===== src/rtl/orv64_fp_sqrt_issue_if.sv =====
`timescale 1ns/1ps
// Bundle of request, sqrt-core and response signals for orv64_fp_sqrt_issue.
//   slave  : the issue block (accepts requests, drives cores, returns responses)
//   master : the surrounding pipeline plus the single/double sqrt cores
// Signals:
//   req_*          request handshake, operand, precision, rounding mode, tag
//   csr_frm        fcsr.frm used when req_frm selects dynamic rounding
//   kill           pipeline flush
//   sqrt_rs1/frm_dw  operand and DW rounding code fed to both cores
//   sqrt_s_*/d_*   single/double core result and DW status
//   resp_*         response handshake, result, fflags, illegal flag, tag
interface orv64_fp_sqrt_issue_if;
    logic        req_valid;
    logic        req_ready;
    logic [63:0] req_rs1;
    logic        req_is_32;
    logic [2:0]  req_frm;
    logic [4:0]  req_tag;
    logic [2:0]  csr_frm;
    logic        kill;
    logic [63:0] sqrt_rs1;
    logic [2:0]  sqrt_frm_dw;
    logic [63:0] sqrt_s_rd;
    logic [7:0]  sqrt_s_status;
    logic [63:0] sqrt_d_rd;
    logic [7:0]  sqrt_d_status;
    logic        resp_valid;
    logic        resp_ready;
    logic [63:0] resp_rd;
    logic [4:0]  resp_fflags;
    logic        resp_illegal;
    logic [4:0]  resp_tag;

    modport slave (
        input  req_valid, req_rs1, req_is_32, req_frm, req_tag, csr_frm, kill,
               sqrt_s_rd, sqrt_s_status, sqrt_d_rd, sqrt_d_status, resp_ready,
        output req_ready, sqrt_rs1, sqrt_frm_dw,
               resp_valid, resp_rd, resp_fflags, resp_illegal, resp_tag
    );

    modport master (
        output req_valid, req_rs1, req_is_32, req_frm, req_tag, csr_frm, kill,
               sqrt_s_rd, sqrt_s_status, sqrt_d_rd, sqrt_d_status, resp_ready,
        input  req_ready, sqrt_rs1, sqrt_frm_dw,
               resp_valid, resp_rd, resp_fflags, resp_illegal, resp_tag
    );
endinterface


===== src/rtl/orv64_fp_sqrt_issue.sv =====
`timescale 1ns/1ps
// Issue/capture wrapper around multicycle single and double sqrt cores.
// Registers one request, holds the core inputs stable for LATENCY cycles,
// captures the selected core's result and status, and presents a response
// until the consumer takes it. Reserved rounding modes bypass the cores.
// Ports:
//   clk    clock (rising edge)
//   rstn   asynchronous active-low reset
//   bus_io request / core / response signals (slave side)
// LATENCY: cycles the core inputs are held before sampling, legal 1..15.
module orv64_fp_sqrt_issue #(
    parameter int unsigned LATENCY = 2
) (
    input  logic                        clk,
    input  logic                        rstn,
    orv64_fp_sqrt_issue_if.slave        bus_io
);

    typedef enum logic [1:0] {StIdle, StWait, StDone} state_e;

    state_e      state_q, state_d;
    logic [3:0]  cnt_q, cnt_d;
    logic [63:0] rs1_q, rs1_d;
    logic        is_32_q, is_32_d;
    logic [2:0]  frm_dw_q, frm_dw_d;
    logic [4:0]  tag_q, tag_d;
    logic [63:0] rd_q, rd_d;
    logic [4:0]  fflags_q, fflags_d;
    logic        illegal_q, illegal_d;

    logic [2:0]  eff_frm;
    logic [2:0]  eff_frm_dw;
    logic        eff_frm_bad;
    logic [7:0]  status;
    logic        unused_status;

    // 3'b111 in the instruction selects the dynamic mode from fcsr.
    assign eff_frm = (bus_io.req_frm == 3'b111) ? bus_io.csr_frm : bus_io.req_frm;

    // RISC-V RDN/RUP are swapped relative to the DW encoding.
    always_comb begin
        eff_frm_dw  = 3'd0;
        eff_frm_bad = 1'b0;
        case (eff_frm)
            3'd0:    eff_frm_dw = 3'd0;
            3'd1:    eff_frm_dw = 3'd1;
            3'd2:    eff_frm_dw = 3'd3;
            3'd3:    eff_frm_dw = 3'd2;
            3'd4:    eff_frm_dw = 3'd4;
            default: eff_frm_bad = 1'b1;
        endcase
    end

    assign status        = is_32_q ? bus_io.sqrt_s_status : bus_io.sqrt_d_status;
    assign unused_status = ^{status[7:6], status[1:0]};

    always_comb begin
        state_d   = state_q;
        cnt_d     = cnt_q;
        rs1_d     = rs1_q;
        is_32_d   = is_32_q;
        frm_dw_d  = frm_dw_q;
        tag_d     = tag_q;
        rd_d      = rd_q;
        fflags_d  = fflags_q;
        illegal_d = illegal_q;

        case (state_q)
            StIdle: begin
                if (bus_io.req_valid && !bus_io.kill) begin
                    rs1_d    = bus_io.req_rs1;
                    is_32_d  = bus_io.req_is_32;
                    tag_d    = bus_io.req_tag;
                    frm_dw_d = eff_frm_dw;
                    if (eff_frm_bad) begin
                        state_d   = StDone;
                        rd_d      = '0;
                        fflags_d  = '0;
                        illegal_d = 1'b1;
                    end else begin
                        state_d   = StWait;
                        cnt_d     = 4'(LATENCY - 1);
                        illegal_d = 1'b0;
                    end
                end
            end
            StWait: begin
                if (cnt_q == 4'd0) begin
                    rd_d      = is_32_q ? bus_io.sqrt_s_rd : bus_io.sqrt_d_rd;
                    // {NV, DZ, OF, UF, NX}; UF only counts when the result is inexact.
                    fflags_d  = {status[2], 1'b0, status[4], status[3] & status[5], status[5]};
                    illegal_d = 1'b0;
                    state_d   = StDone;
                end else begin
                    cnt_d = cnt_q - 4'd1;
                end
            end
            StDone: begin
                if (bus_io.resp_ready) begin
                    state_d = StIdle;
                end
            end
            default: state_d = StIdle;
        endcase

        // Flush wins over everything, including a response being consumed.
        if (bus_io.kill) begin
            state_d = StIdle;
            cnt_d   = '0;
        end
    end

    always_ff @(posedge clk or negedge rstn) begin
        if (!rstn) begin
            state_q   <= StIdle;
            cnt_q     <= '0;
            rs1_q     <= '0;
            is_32_q   <= 1'b0;
            frm_dw_q  <= '0;
            tag_q     <= '0;
            rd_q      <= '0;
            fflags_q  <= '0;
            illegal_q <= 1'b0;
        end else begin
            state_q   <= state_d;
            cnt_q     <= cnt_d;
            rs1_q     <= rs1_d;
            is_32_q   <= is_32_d;
            frm_dw_q  <= frm_dw_d;
            tag_q     <= tag_d;
            rd_q      <= rd_d;
            fflags_q  <= fflags_d;
            illegal_q <= illegal_d;
        end
    end

    assign bus_io.req_ready    = (state_q == StIdle);
    assign bus_io.resp_valid   = (state_q == StDone);
    assign bus_io.sqrt_rs1     = rs1_q;
    assign bus_io.sqrt_frm_dw  = frm_dw_q;
    assign bus_io.resp_rd      = rd_q;
    assign bus_io.resp_fflags  = fflags_q;
    assign bus_io.resp_illegal = illegal_q;
    assign bus_io.resp_tag     = tag_q;

endmodule


===== src/flat_wrapper.sv =====
// flat-port wrapper written by rule: the top's interface ports become plain ports
module orv64_fp_sqrt_issue_flat 
#(
    parameter int unsigned LATENCY = 2
)
  (clk, rstn, bus_io_req_valid, bus_io_req_rs1, bus_io_req_is_32, bus_io_req_frm, bus_io_req_tag, bus_io_csr_frm, bus_io_kill, bus_io_sqrt_s_rd, bus_io_sqrt_s_status, bus_io_sqrt_d_rd, bus_io_sqrt_d_status, bus_io_resp_ready, bus_io_req_ready, bus_io_sqrt_rs1, bus_io_sqrt_frm_dw, bus_io_resp_valid, bus_io_resp_rd, bus_io_resp_fflags, bus_io_resp_illegal, bus_io_resp_tag);
  orv64_fp_sqrt_issue_if bus_io_i ();
  input  logic clk;
  input  logic rstn;
  input wire logic [$bits(bus_io_i.req_valid)-1:0] bus_io_req_valid;
  input wire logic [$bits(bus_io_i.req_rs1)-1:0] bus_io_req_rs1;
  input wire logic [$bits(bus_io_i.req_is_32)-1:0] bus_io_req_is_32;
  input wire logic [$bits(bus_io_i.req_frm)-1:0] bus_io_req_frm;
  input wire logic [$bits(bus_io_i.req_tag)-1:0] bus_io_req_tag;
  input wire logic [$bits(bus_io_i.csr_frm)-1:0] bus_io_csr_frm;
  input wire logic [$bits(bus_io_i.kill)-1:0] bus_io_kill;
  input wire logic [$bits(bus_io_i.sqrt_s_rd)-1:0] bus_io_sqrt_s_rd;
  input wire logic [$bits(bus_io_i.sqrt_s_status)-1:0] bus_io_sqrt_s_status;
  input wire logic [$bits(bus_io_i.sqrt_d_rd)-1:0] bus_io_sqrt_d_rd;
  input wire logic [$bits(bus_io_i.sqrt_d_status)-1:0] bus_io_sqrt_d_status;
  input wire logic [$bits(bus_io_i.resp_ready)-1:0] bus_io_resp_ready;
  output wire logic [$bits(bus_io_i.req_ready)-1:0] bus_io_req_ready;
  output wire logic [$bits(bus_io_i.sqrt_rs1)-1:0] bus_io_sqrt_rs1;
  output wire logic [$bits(bus_io_i.sqrt_frm_dw)-1:0] bus_io_sqrt_frm_dw;
  output wire logic [$bits(bus_io_i.resp_valid)-1:0] bus_io_resp_valid;
  output wire logic [$bits(bus_io_i.resp_rd)-1:0] bus_io_resp_rd;
  output wire logic [$bits(bus_io_i.resp_fflags)-1:0] bus_io_resp_fflags;
  output wire logic [$bits(bus_io_i.resp_illegal)-1:0] bus_io_resp_illegal;
  output wire logic [$bits(bus_io_i.resp_tag)-1:0] bus_io_resp_tag;
  assign bus_io_i.req_valid = bus_io_req_valid;
  assign bus_io_i.req_rs1 = bus_io_req_rs1;
  assign bus_io_i.req_is_32 = bus_io_req_is_32;
  assign bus_io_i.req_frm = bus_io_req_frm;
  assign bus_io_i.req_tag = bus_io_req_tag;
  assign bus_io_i.csr_frm = bus_io_csr_frm;
  assign bus_io_i.kill = bus_io_kill;
  assign bus_io_i.sqrt_s_rd = bus_io_sqrt_s_rd;
  assign bus_io_i.sqrt_s_status = bus_io_sqrt_s_status;
  assign bus_io_i.sqrt_d_rd = bus_io_sqrt_d_rd;
  assign bus_io_i.sqrt_d_status = bus_io_sqrt_d_status;
  assign bus_io_i.resp_ready = bus_io_resp_ready;
  assign bus_io_req_ready = bus_io_i.req_ready;
  assign bus_io_sqrt_rs1 = bus_io_i.sqrt_rs1;
  assign bus_io_sqrt_frm_dw = bus_io_i.sqrt_frm_dw;
  assign bus_io_resp_valid = bus_io_i.resp_valid;
  assign bus_io_resp_rd = bus_io_i.resp_rd;
  assign bus_io_resp_fflags = bus_io_i.resp_fflags;
  assign bus_io_resp_illegal = bus_io_i.resp_illegal;
  assign bus_io_resp_tag = bus_io_i.resp_tag;
  orv64_fp_sqrt_issue #(.LATENCY(LATENCY)) u_core (.clk(clk), .rstn(rstn), .bus_io(bus_io_i));
endmodule

===== config.mk =====
export PLATFORM = asap7
export DESIGN_NAME = orv64_fp_sqrt_issue_flat
export DESIGN_NICKNAME = d
export VERILOG_FILES = /design/src/rtl/orv64_fp_sqrt_issue_if.sv /design/src/rtl/orv64_fp_sqrt_issue.sv /design/src/flat_wrapper.sv
export SDC_FILE = /design/constraint.sdc
export NUM_CORES = 1
export LEC_CHECK = 0
export BUFFER_PORTS_ARGS = -buffer_cell BUFx2_ASAP7_75t_R
export CAP_MARGIN = 30
export CORE_ASPECT_RATIO = 0.75
export CORE_UTILIZATION = 50
export CORNER = BC
export DETAILED_ROUTE_END_ITERATION = 10
export GPL_ROUTABILITY_DRIVEN = 0
export PLACE_DENSITY_LB_ADDON = 0.12
export SLEW_MARGIN = 20
export SYNTH_ARGS = -nofsm -noshare
export SYNTH_HDL_FRONTEND = slang
export SYNTH_SLANG_ARGS = --single-unit

===== constraint.sdc =====
# times in ps, capacitances in fF
create_clock -name clk -period 575 [get_ports clk]
set_clock_uncertainty 10 [all_clocks]
set_input_delay 28.75 -clock clk [delete_from_list [all_inputs] [get_ports clk]]
set_output_delay 28.75 -clock clk [all_outputs]
set_load 2 [all_outputs]

==> results of run 1 <==
[worst paths after layout]
check                                               end              start  depth (start not counted)
setup / recovery              u_core.bus_io.resp_rd[17]  u_core.state_q[1]                          5
hold reg to reg                         u_core.cnt_q[3]    u_core.cnt_q[3]                          1
hold / removal                        u_core.state_q[0]               rstn                          5
setup reg to reg              u_core.bus_io.resp_rd[17]  u_core.state_q[1]                          5
min in group clk           u_core.bus_io.sqrt_frm_dw[2]  bus_io_csr_frm[0]                          5
max in group asynchronous    u_core.bus_io.sqrt_rs1[37]               rstn                          6
[area by class of cell]
cell class / count / area share [%]
inverters: 150 / 4.049
multi-input cells: 464 / 26.20
flip-flops and latches: 148 / 34.25
well taps: 94 / 1.673
repair buffers: 596 / 26.79
clock inverters: 10 / 0.6764
tie cells: 149 / 3.978
clock buffers: 20 / 2.385
[stage by stage]
step,cells,worst slack (ps)
after floorplan,976,372.3
after CTS,1630,258.5
final,1631,250.9
after global routing,1631,242.8
after detailed placement,1373,263.3
after global placement,1372,260.9
[power breakdown]
group / internal [W] / switching, W
registers: 0.000496 / 0.0000382
clock network: 0.000200 / 0.000161
logic: 0.000321 / 0.000324
total: 0.00102 / 0.000523
[kinds of logic after synthesis]
group | count (synthesis)
AND/OR/NAND/NOR | 233
AO/OA/AOI/OAI | 229
buffers and inverters | 215
flip-flops | 148
XOR/XNOR | 2
other | 2
[layer usage]
layer / track usage, % / wire length [µm] / vias to the layer above
M1: - / - / 3921
M2: 27.98 / 1000 / 5397
M3: 25.88 / 1482 / 902
M4: 5.598 / 436 / 234
M5: 5.006 / 199 / 0
M6: 0 / 0 / 0
M7: 0 / 0 / -
[registers in the layout, summed over array words and instances (netlist names), 2 cells and up]
signal,flops
u_core.bus_io.sqrt_frm_dw,3
u_core.state_q,2
u_core.bus_io.resp_tag,5
u_core.bus_io.resp_rd,64
u_core.cnt_q,4
u_core.bus_io.sqrt_rs1,64
u_core.bus_io.resp_fflags,4
[critical path, stage by stage (launching register included)]
cell and delay [ps]:
DFFASRHQNx1 72, INVx1 36, NOR3x1 22, OR4x1 74
BUFx3 54, AO21x1 29
[timing repair]
item | 4_1_cts | 5_1_grt
endpoints found under the hold margin | 176 | 1
setup buffers | 0 | 0
gates resized for setup | 0 | 0
hold buffers | 227 | 1
[cells in the final DEF, fill, tap and decap left out, types with 3 or more instances in the layout]
| cell type | netlist | layout |
|---|---|---|
| NAND2x1 | 5 | 5 |
| AND4x1 | 70 | 70 |
| INVx3 | 0 | 4 |
| AO21x1 | 201 | 201 |
| AND2x2 | 139 | 139 |
| BUFx3 | 5 | 8 |
| OR2x2 | 4 | 4 |
| INVx5 | 0 | 4 |
| INVx1 | 149 | 147 |
| DFFASRHQNx1 | 148 | 148 |
| AOI21x1 | 3 | 3 |
| OR3x1 | 4 | 4 |
| OAI22x1 | 4 | 4 |
| BUFx10 | 0 | 16 |
| TIEHIx1 | 1 | 148 |
| AND3x1 | 4 | 4 |
| AO21x2 | 10 | 10 |
| BUFx2 | 55 | 587 |
| OA21x2 | 6 | 6 |
==> flow_metrics.py, run 1 <==
metrics = {
    "outcome": {
        "status": "complete, no violations",
    },
    "critical_path": {
        "r2r_slack_ps": 251,
        "cp-end-kind": "flip-flop",
        "required_ps": 620,
        "path_class": "reg -> reg",
        "worst_setup_path_start_kind": "flip-flop",
        "cp_max_fo": 48,
        "worstPathArrival_ps": 369,
    },
    "layout": {
        "diodes": 0,
        "final_nets": 1751,
        "multiInputGateArea_um2": 42.92,
        "area_growth_pct": 47.45,
        "fill_cells": 1097,
        "regArea_um2": 56.10,
        "final_util_pct": 75.18,
        "final_area_um2": 163.8,
        "drive_above_1_share_pct": 51.53,
    },
    "pwr": {
        "power_w": 0.001540,
        "power_density_nw_per_um2": 9401,
        "max-vdd-ir-drop_mv": 2.700,
        "power.leakage_nw": 82.04,
    },
    "synth": {
        "syn_inst": 829,
        "synth_comb_area_leader": "simple AND/OR/NAND/NOR gates",
        "synth_top_area_share_pct": 50.50,
        "yosysSeqAreaShare_pct": 50.50,
        "synthXorXnorAreaFrac_pct": 0.2887,
        "synthTopCellsByCount": "AO21x1, INVx1, DFFASRHQNx1",
        "ys_types": 33,
        "synth_compound_area_share_pct": 18.82,
        "avgSynthCellArea_um2": 0.1340,
        "yosys.cell_count.top_type": "AO21x1",
        "synth-simple-area-share_pct": 19.53,
        "synth_largest_area_cell": "DFFASRHQNx1",
        "async_reset_ff_share_pct": 100.0,
        "netlist_area_um2": 111.1,
        "synth_ff_type": "DFFASRHQNx1",
        "synthTopCellsByArea": "DFFASRHQNx1, AO21x1, AND2x2",
        "yosys_warnings": 1,
        "synth-seq-cells": 148,
        "synth_fa_ha_area_share_pct": 0,
    },
    "place": {
        "io_buffers": 359,
        "place_hpwl_um": 2066,
        "placed_area_um2": 142.2,
    },
    "floorplan": {
        "pin_count": 369,
        "fp.coreArea_um2": 217.9,
        "num_rows": 47,
        "die_h_um": 14.91,
        "chipWidth_um": 19.21,
        "initial_core_util_pct": 50.98,
        "dieArea_um2": 286.4,
    },
    "worst_hold_path": {
        "min-delay-path-class": "in -> async",
    },
    "timing": {
        "holdWs_ps": 0.8448,
        "final.setup.tns_ps": 0,
        "fin_crit_ps": 324.1,
        "slew_headroom_pct": 32.30,
        "tightest_slew_ps": 216.7,
        "rsz0062_at_grt": "false",
        "setup_viol": 0,
        "fmax_mhz": 3085,
        "period_share_pct": 56.37,
        "hold_violations": 0,
        "slew_viol_final": 0,
    },
    "clock_network": {
        "clock_latency_ps": 61,
        "cts_tree": "done",
        "clk_pin_slew_ps": 12,
        "cts_root_buf": "BUFx4",
        "cts.sinks": 148,
        "cts_buffers": 17,
        "cts_max_level": 4,
        "cts_max_path_buffers": 2,
    },
    "detailed_routing": {
        "post-route-drc-count": 0,
        "drt-initial-drc-count": 277,
        "antenna_left": 0,
        "wl_um": 3118,
        "dr.pass1.iters": 4,
        "vias": 10450,
        "wl_per_cell_um": 1.912,
        "via_per_inst": 6.410,
    },
    "global_routing": {
        "grt_use_total_pct": 13.08,
        "grt_pass1_vias": 9888,
        "grt_first_pass_wirelength_um": 4852,
        "grt_max_degree": 76,
        "overflow": 0,
    },
    "run": {
        "cap_violations": 0,
    },
}
(Power assumes the default switching activity.)
==> run 2, diff against run 1 <==
==> constraint.sdc (replaced) <==
# times in ps, capacitances in fF
create_clock -name clk -period 310 [get_ports clk]
set_clock_uncertainty 10 [all_clocks]
set_input_delay 15.5 -clock clk [delete_from_list [all_inputs] [get_ports clk]]
set_output_delay 15.5 -clock clk [all_outputs]
set_load 2 [all_outputs]
==> run 2 against run 1 <==
  * Worst hold slack better by 1.4 ps
  * Die area stayed put
  * Non-clock buffer count is 239 higher
  * Flip-flop and latch count stayed put
  * Register-to-register slack worse by 220 ps
  * Combinational power is 110% higher
  * Core utilization is 8.1 points higher
  * Clock power is 85% higher
  * Global-route usage is 1.0 points higher
  * Design area is 11% higher
  * Largest cell class is now buffers
==> flow_metrics.py, run 2 (same netlist as run 1, synthesis figures left out) <==
metrics = {
    "floorplan": {
        "fp.coreArea_um2": 217.9,
        "dieArea_um2": 286.4,
        "num_rows": 47,
        "initial_core_util_pct": 50.98,
        "chipWidth_um": 19.21,
        "pin_count": 369,
        "die_h_um": 14.91,
    },
    "critical_path": {
        "cp_max_fo": 69,
        "cp-end-kind": "flip-flop",
        "worst_setup_path_start_kind": "flip-flop",
        "r2r_slack_ps": 26,
        "required_ps": 354,
        "path_class": "reg -> reg",
        "worstPathArrival_ps": 328,
    },
    "layout": {
        "diodes": 0,
        "final_cell_mix": "BUFx2, AO21x1, DFFASRHQNx1, TIEHIx1, INVx1",
        "drive_above_1_share_pct": 58.10,
        "fill_cells": 891,
        "fin_cells": 1872,
        "area_growth_pct": 63.41,
        "final_nets": 1990,
        "layout_commonest_cell": "BUFx2",
    },
    "clock_network": {
        "cts_root_buf": "BUFx4",
        "clk_pin_slew_ps": 13,
        "clock_latency_ps": 62,
        "cts_max_path_buffers": 2,
        "cts_tree": "done",
        "cts_max_level": 4,
        "cts.sinks": 148,
        "cts_resized": 0,
        "cts_buffers": 17,
    },
    "global_routing": {
        "grt_max_degree": 71,
        "grt_first_pass_wirelength_um": 5190,
        "grt_use_total_pct": 14.08,
        "grt_pass1_vias": 10540,
        "overflow": 0,
    },
    "pwr": {
        "internal_power_w": 0.001964,
        "pwr-share-clk_pct": 22.3,
        "pwr-share-comb_pct": 44.8,
        "sequentialPowerShare_pct": 33.0,
        "max-vdd-ir-drop_mv": 7.006,
        "power.leakage_nw": 94.30,
        "power_density_nw_per_um2": 16540,
        "switching_share_pct": 34.61,
        "p_switching_w": 0.001039,
    },
    "timing": {
        "fin_crit_ps": 284.0,
        "setup_slack_ps": 25.97,
        "setup_viol": 0,
        "fmax_mhz": 3521,
        "rsz0062_at_grt": "false",
        "period_share_pct": 91.62,
        "hold_violations": 0,
        "holdWs_ps": 2.227,
        "tightest_slew_ps": 217.1,
        "slew_viol_final": 0,
        "slew_headroom_pct": 32.14,
        "final.setup.tns_ps": 0,
    },
    "detailed_routing": {
        "dr.pass1.iters": 4,
        "wl_per_cell_um": 1.947,
        "drt-initial-drc-count": 260,
        "vias": 12020,
        "post-route-drc-count": 0,
        "wl_um": 3645,
        "antenna_left": 0,
        "via_per_inst": 6.420,
    },
    "run": {
        "cap_violations": 0,
    },
    "outcome": {
        "status": "complete, no violations",
    },
    "place": {
        "dp_slack_ps": 68.53,
        "placed_cells": 1380,
        "io_buffers": 359,
        "place_hpwl_um": 2081,
    },
    "worst_hold_path": {
        "min-delay-path-class": "in -> reg",
    },
}
-- run 2: changes by cell type in the layout (fill, tap and decap cells not counted), moves of 2 or more --
cell	previous run	this run
BUFx12	2	0
BUFx2	587	820
BUFx6f	1	8
INVx5	4	6
-- run 2: what timing repair did --
| item | in CTS | in global routing |
|---|---|---|
| hold endpoints to repair | 296 | 64 |
| hold buffers | 283 | 177 |
| setup buffers | 0 | 0 |
-- run 2: path summary, 6_finish.rpt --
check,to,cells after the start,startpoint
max,u_core.bus_io.resp_rd[10],6,u_core.state_q[0]
min,u_core.bus_io.sqrt_rs1[16],6,bus_io_req_rs1[16]
max reg2reg,u_core.bus_io.resp_rd[10],6,u_core.state_q[0]
min reg2reg,u_core.cnt_q[3],1,u_core.cnt_q[3]
max in group asynchronous,u_core.bus_io.resp_tag[1],7,rstn
min in group asynchronous,u_core.state_q[0],6,rstn
-- run 2: routing by layer --
layer / vias to the layer above / wire length, µm / share of wire [%] / GRT usage, %
M7: - / 0 / 0 / 0
M6: 0 / 0 / 0 / 0
M5: 0 / 249 / 6.8 / 6.004
M4: 284 / 497 / 14 / 5.433
M3: 1176 / 1815 / 50 / 28.38
M2: 6158 / 1083 / 30 / 29.48
M1: 4401 / - / - / -
-- run 2: power groups by stage --
| stage | clock network (W) | registers, W | logic [W] |
|---|---|---|---|
| 5_1_grt | 0.000693 | 0.000998 | 0.00139 |
| 3_3_place_gp | 0 | 0.000998 | 0.00112 |
| 4_1_cts | 0.000669 | 0.000988 | 0.00122 |
| 2_1_floorplan | 0 | 0.000993 | 0.000749 |
| 3_5_place_dp | 0 | 0.00100 | 0.00113 |
| 6_report | 0.000669 | 0.000990 | 0.00134 |
-- run 2: worst max-delay path, stage by stage (launching register included) --
cell	delay, ps
DFFASRHQNx1	67
NAND2x2	27
INVx4	9
OA21x2	15
OR4x1	29
BUFx6f	21
AO21x1	38
-- run 2: area by class of cell --
cell class                      count  area [µm²]  area share [%]
Tie cell                          149       6.517           3.590
Inverter                          150       6.634           3.654
Clock buffer                       20       3.689           2.032
Sequential cell                   148       56.10           30.90
Clock inverter                     12       1.356          0.7469
Multi-Input combinational cell    464       42.92           23.64
Tap cell                           94       2.741           1.510
Timing Repair Buffer              835       61.59           33.92
-- run 2: per-stage QoR --
step | utilization (%) | area [µm²] | power (W)
2_1_floorplan | - | 117.5 | 0.001742
3_5_place_dp | 65.61 | 143.0 | 0.002129
5_1_grt | 83.31 | 181.6 | 0.003082
4_1_cts | 77.39 | 168.6 | 0.002878
3_3_place_gp | 65.61 | 143.0 | 0.002121
6_report | 83.31 | 181.6 | 0.003003
